## config.mk

```make
export PLATFORM = ihp-sg13g2
export DESIGN_NAME = pc_fetch_unit
export DESIGN_NICKNAME = d
export VERILOG_FILES = /design/src/rtl/cpu_pkg.sv /design/src/rtl/pc_next_calc.sv /design/src/rtl/pc_fetch_unit.sv
export SDC_FILE = /design/constraint.sdc
export NUM_CORES = 1
export LEC_CHECK = 0
export ABC_CLOCK_PERIOD_IN_PS = 3300
export BUFFER_PORTS_ARGS = -buffer_cell sg13g2_buf_1
export CAP_MARGIN = 20
export CORE_UTILIZATION = 45
export CTS_CLUSTER_DIAMETER = 150
export DETAILED_ROUTE_END_ITERATION = 8
export PLACE_DENSITY = 0.67
export RECOVER_POWER = 50
export SLEW_MARGIN = 10
export SYNTH_ARGS = -nofsm -noshare
export SYNTH_HDL_FRONTEND = slang
export SYNTH_SLANG_ARGS = --single-unit
```

## constraint.sdc

```tcl
create_clock -name clk -period 3.3 [get_ports clk]
set_input_delay 0.33 -clock clk [delete_from_list [all_inputs] [get_ports clk]]
set_output_delay 0.33 -clock clk [all_outputs]
set_load 0.005 [all_outputs]
```

## src/rtl/cpu_pkg.sv

```systemverilog
// Shared core definitions.
//   PCSEL_* : PC-select codes, common to the PC-mux select stage, the
//             decoder and the fetch unit.
//   fetch_state_t : fetch sequencer state (FETCH waits for imem_ack,
//             HOLD waits for decode to take the instruction).
package cpu_pkg;

  localparam logic [1:0] PCSEL_SEQ    = 2'd0;
  localparam logic [1:0] PCSEL_JUMP   = 2'd1;
  localparam logic [1:0] PCSEL_BRANCH = 2'd2;
  localparam logic [1:0] PCSEL_REG    = 2'd3;

  typedef enum logic {
    FETCH = 1'b0,
    HOLD  = 1'b1
  } fetch_state_t;

endpackage

```

## src/rtl/pc_next_calc.sv

```systemverilog
// Combinational next-PC calculation. It is also used by the branch-target
// checker, so it has no state and no knowledge of the fetch handshake.
//   pcsel         : PC-select code (see cpu_pkg PCSEL_*)
//   if_pc         : address of the instruction being retired from fetch
//   jump_target   : absolute target, pcsel = JUMP
//   branch_offset : signed byte offset from if_pc, pcsel = BRANCH
//   reg_target    : register-indirect target, pcsel = REG
//   next_pc       : selected target, word aligned (bits [1:0] are zero)
module pc_next_calc
  import cpu_pkg::*;
#(
  parameter int AW = 32
) (
  input  logic [1:0]    pcsel,
  input  logic [AW-1:0] if_pc,
  input  logic [AW-1:0] jump_target,
  input  logic [AW-1:0] branch_offset,
  input  logic [AW-1:0] reg_target,
  output logic [AW-1:0] next_pc
);

  logic [AW-1:0] raw_pc;

  // Additions are AW bits wide and wrap silently; a negative offset in
  // two's complement therefore subtracts without any sign handling.
  always_comb begin
    raw_pc = if_pc + AW'(4);
    case (pcsel)
      PCSEL_SEQ:    raw_pc = if_pc + AW'(4);
      PCSEL_JUMP:   raw_pc = jump_target;
      PCSEL_BRANCH: raw_pc = if_pc + branch_offset;
      PCSEL_REG:    raw_pc = reg_target;
      default:      raw_pc = if_pc + AW'(4);
    endcase
  end

  // Alignment is applied to every source, including register targets.
  assign next_pc = raw_pc & ~AW'(3);

endmodule

```

## src/rtl/pc_fetch_unit.sv

```systemverilog
// Program-counter register and instruction-fetch sequencer.
//
// Handshakes:
//   imem: imem_req is high for the whole FETCH state with imem_addr = pc held
//         stable; the cycle imem_ack is high (and imem_req is high) the data on
//         imem_rdata is captured. imem_ack without imem_req is ignored. The
//         ack may come in the same cycle the request rises.
//   if:   if_valid is high for the whole HOLD state with if_instr/if_pc held
//         stable; the instruction transfers in a cycle where if_valid and
//         if_ready are both high. pcsel and the targets are sampled only then.
//
// Ports:
//   clk, rst         : clock, synchronous active-high reset
//   pcsel, jump_target, branch_offset, reg_target : next-PC selection
//   imem_req, imem_addr, imem_ack, imem_rdata     : instruction memory
//   if_valid, if_ready, if_instr, if_pc           : output to decode
//
// The sequencer state is state_q (cpu_pkg::fetch_state_t).
module pc_fetch_unit
  import cpu_pkg::*;
#(
  parameter int            AW       = 32,
  parameter int            IW       = 32,
  parameter logic [AW-1:0] RESET_PC = '0
) (
  input  logic          clk,
  input  logic          rst,
  input  logic [1:0]    pcsel,
  input  logic [AW-1:0] jump_target,
  input  logic [AW-1:0] branch_offset,
  input  logic [AW-1:0] reg_target,
  output logic          imem_req,
  output logic [AW-1:0] imem_addr,
  input  logic          imem_ack,
  input  logic [IW-1:0] imem_rdata,
  output logic          if_valid,
  input  logic          if_ready,
  output logic [IW-1:0] if_instr,
  output logic [AW-1:0] if_pc
);

  fetch_state_t  state_q, state_d;
  logic [AW-1:0] pc_q, pc_d;
  logic [IW-1:0] instr_q, instr_d;
  logic [AW-1:0] ifpc_q, ifpc_d;
  logic [AW-1:0] next_pc;

  pc_next_calc #(.AW(AW)) u_next (
    .pcsel         (pcsel),
    .if_pc         (ifpc_q),
    .jump_target   (jump_target),
    .branch_offset (branch_offset),
    .reg_target    (reg_target),
    .next_pc       (next_pc)
  );

  // Gating with rst keeps both handshakes quiet for the whole reset pulse,
  // including the first cycle before any reset edge has been seen.
  assign imem_req  = (state_q == FETCH) && !rst;
  assign if_valid  = (state_q == HOLD) && !rst;
  assign imem_addr = pc_q;
  assign if_instr  = instr_q;
  assign if_pc     = ifpc_q;

  always_comb begin
    state_d = state_q;
    pc_d    = pc_q;
    instr_d = instr_q;
    ifpc_d  = ifpc_q;
    case (state_q)
      FETCH: begin
        if (imem_ack) begin
          instr_d = imem_rdata;
          ifpc_d  = pc_q;
          state_d = HOLD;
        end
      end
      HOLD: begin
        if (if_ready) begin
          pc_d    = next_pc;
          state_d = FETCH;
        end
      end
      default: state_d = FETCH;
    endcase
  end

  // Reset takes priority, so an ack arriving with rst high is dropped.
  always_ff @(posedge clk) begin
    if (rst) begin
      state_q <= FETCH;
      pc_q    <= RESET_PC;
      instr_q <= '0;
      ifpc_q  <= '0;
    end else begin
      state_q <= state_d;
      pc_q    <= pc_d;
      instr_q <= instr_d;
      ifpc_q  <= ifpc_d;
    end
  end

endmodule

```

==> flow_summary.toml <==
[yosys]
seq_area_frac_synth_pct = 34.0
avgSynthCellArea_um2 = 12.4
synth.distinct_cells = 33
syn_area_um2 = 13400
ys_seq_elements = 93
netlist_instances = 1078
yosysWarnings = 1

[floorplan]
start_util_pct = 45.8
dieArea_um2 = 43100
rows = 45
num_io_pins = 232
core_area_um2 = 29300
taps = 0
die_x_um = 208
die_h_um = 208

[setup_path]
cpLargestDelayFamily = "compound AO/OA/AOI/OAI gates"
path_buf_inv = 2
cp.required_ns = 3.47
worst-setup-path-type = "input pin to flop"
slowest_delay_ns = 0.34
crit_path_end_kind = "flop"
cp_max_fo = 8
start_kind = "input pin"
crit_path_top_delay_cell = "a221oi_1"
critPathArrivalTime_ns = 3.07
crit_chain = "buf_1 > nor2b_2 > buf_1 > a21o_1 > nand3_1 > a221oi_1 > nor2_1 > o21ai_1 > nand4_1 > and4_1 > a221oi_1 > nor3_1 > mux2_1 > o21ai_1 > nand3b_1 > a21oi_1"

[timing]
setup_violations = 0
slew_headroom_pct = 84.2
slew_violations = 0
min_period_over_period_pct = 87.9
tightest_slew_ns = 0.397
max_clock_freq_mhz = 345
final_hold_viol_count = 0
fin_crit_ns = 2.90
clock_skew_ns = 0.0143
drv_fanout = 1
setup_tns_ns = 0
setup_ws_ns = 0.400
rsz0062_at_grt = "no"

[global_route]
antenna_found_initial = 0
grt_use_metal4_pct = 0.0719
grt_use_metal2_pct = 25.2
top_usage_layer = "Metal2"
use_metal3_pct = 18.7
grt_max_degree = 17
grt_pass1_vias = 8140
grt_use_total_pct = 10.8
grt_overflow = 0
grt_pass1_wl_um = 54000

[power_and_ir_drop]
vdd_drop_max_v = 0.00318
power_uw = 3010
power_density_nw_per_um2 = 184
p_leak_uw = 0.851

[detailed_routing]
drt-initial-drc-count = 474
wl_metal2_um = 17800
wl_metal3_um = 16800
ant_nets = 0
vias = 8081
vias_per_cell = 5.74
drt_pass1_iterations = 5
wirelength_um = 35400
wl_per_cell_um = 25.2
metal4WireLength_um = 830
drcViolationCount = 0

[placed_design]
dp_worst_setup_slack_ns = 0.141
portBuffers = 221
dp_hpwl_um = 29300
gp_congestion = 0.585

[cts]
clk_pin_slew_ns = 0.03
cts_tree = "built"
clock_sinks = 93
postCtsSetupBuffers = 0
ctsLongestPathBuffers = 2
postCtsHoldBufs = 0
ctsRootBufferMaster = "buf_8"
htreeDepth = 4
cts-resized-gates = 0
cts-buffers-inserted = 17
clock_latency_ns = 0.30

[worst_hold_path]
hold_class = "input pin to flop"

[cells_and_area]
drive_gt1_share_pct = 1.35
fin_nets = 1540
n_antenna_cell = 0
syn2layout_area_growth_pct = 22.2

[flow_run]
drv_cap = 0

[status]
violations = "max-fanout violations"
outcome = "finished, violations left"
[cell usage in the layout, fill, tap and decap left out, types with 2 or more instances in the layout]
master,netlist,final
nor2b_1,25,25
or2_1,6,6
nor4_1,4,4
tiehi,1,93
nand2_1,229,229
nand2b_1,6,6
tielo,1,4
and3_1,8,8
and4_1,3,3
nor3_1,19,19
mux2_1,17,17
nand4_1,10,10
nand3b_1,10,10
o21ai_1,99,99
inv_1,30,33
or3_1,2,2
a221oi_1,19,19
xnor2_1,39,39
buf_1,101,322
nand3_1,42,42
a22oi_1,28,28
nor2_1,95,95
xor2_1,14,14
a21oi_1,121,121
and2_1,29,29
a21o_1,17,17
buf_16,0,16
dfrbpq_1,93,93
[synthesized netlist by cell type]
library cell	count	share of area (%)
a21o_1	17	1.6
buf_4	1	0.11
a21oi_2	1	0.11
nor2_1	95	5.1
nor4_1	4	0.32
buf_2	5	0.34
or2_1	6	0.41
inv_1	30	1.2
tiehi	1	0.054
nor2b_2	1	0.095
nand2_1	229	12
o21ai_1	99	6.7
buf_8	1	0.18
and2_1	29	2.0
xnor2_1	39	4.2
or4_1	1	0.11
a221oi_1	19	2.1
nand2b_1	6	0.41
and3_1	8	0.76
tielo	1	0.054
nand3b_1	10	0.95
xor2_1	14	1.5
nand3_1	42	2.8
buf_1	101	5.5
nor2b_1	25	1.7
a21oi_1	121	8.2
and4_1	3	0.32
a22oi_1	28	2.3
dfrbpq_1	93	34
nor3_1	19	1.3
or3_1	2	0.19
nand4_1	10	0.81
mux2_1	17	2.3
[per-layer routing]
layer	part of all wire, %	vias up
Metal1	-	4257
Metal2	50	3673
Metal3	47	151
Metal4	2.3	0
Metal5	0	-
[kinds of logic after synthesis]
group | synth area share, %
multiplexers | 2.30
AND/OR/NAND/NOR | 29.7
flip-flops | 34.0
AO/OA/AOI/OAI | 20.9
XOR/XNOR | 5.73
buffers and inverters | 7.30
other | 0.108
[worst reg2reg max path, stage delays in order (launching register included)]
cell,delay (ns)
dfrbpq_1,0.31
xor2_1,0.16
and3_1,0.13
o21ai_1,0.09
a221oi_1,0.29
o21ai_1,0.15
o21ai_1,0.17
nand4_1,0.21
and4_1,0.15
a221oi_1,0.34
nor3_1,0.12
mux2_1,0.15
o21ai_1,0.10
nand3b_1,0.17
a21oi_1,0.11
[state kept, by name, indices dropped and copies added (netlist names)]
name       cells
if_pc         30
state_q        1
imem_addr     30
if_instr      32
[final timing paths]
kind | from | end | slack, ns | cells after the start
hold / removal | imem_rdata[3] | if_instr[3] | 0.20 | 3
setup / recovery | pcsel[1] | imem_addr[24] | 0.40 | 16
hold reg to reg | if_instr[21] | if_instr[21] | 0.30 | 2
setup reg to reg | if_pc[7] | imem_addr[24] | 0.52 | 14
[stage by stage]
stage          area [um2]  util [%]  cells  hold WS [ns]
2_1_floorplan       14100         -   1173         0.285
3_3_place_gp        15600      53.3   1387         0.285
3_5_place_dp        15600      53.3   1387         0.290
4_1_cts             16400      55.9   1407         0.170
5_1_grt             16400      55.9   1407         0.161
6_report            16400      55.9   1407         0.196
[where the power goes]
part / switching (uW) / total (uW) / internal (uW)
Clock: 359 / 1090 / 728
Sequential: 19.4 / 1600 / 1580
Combinational: 203 / 324 / 121
Total: 582 / 3010 / 2430
[final cells by class]
cell class              count  area [um2]
flip-flops and latches     93        4560
inverters                  30         163
tie cells                  97         704
clock inverters             3        16.3
fillers                  1790       12900
multi-input cells         845        7870
clock buffers              17         749
repair buffers            322        2340
No activity file was read; power rests on OpenSTA's default activity.
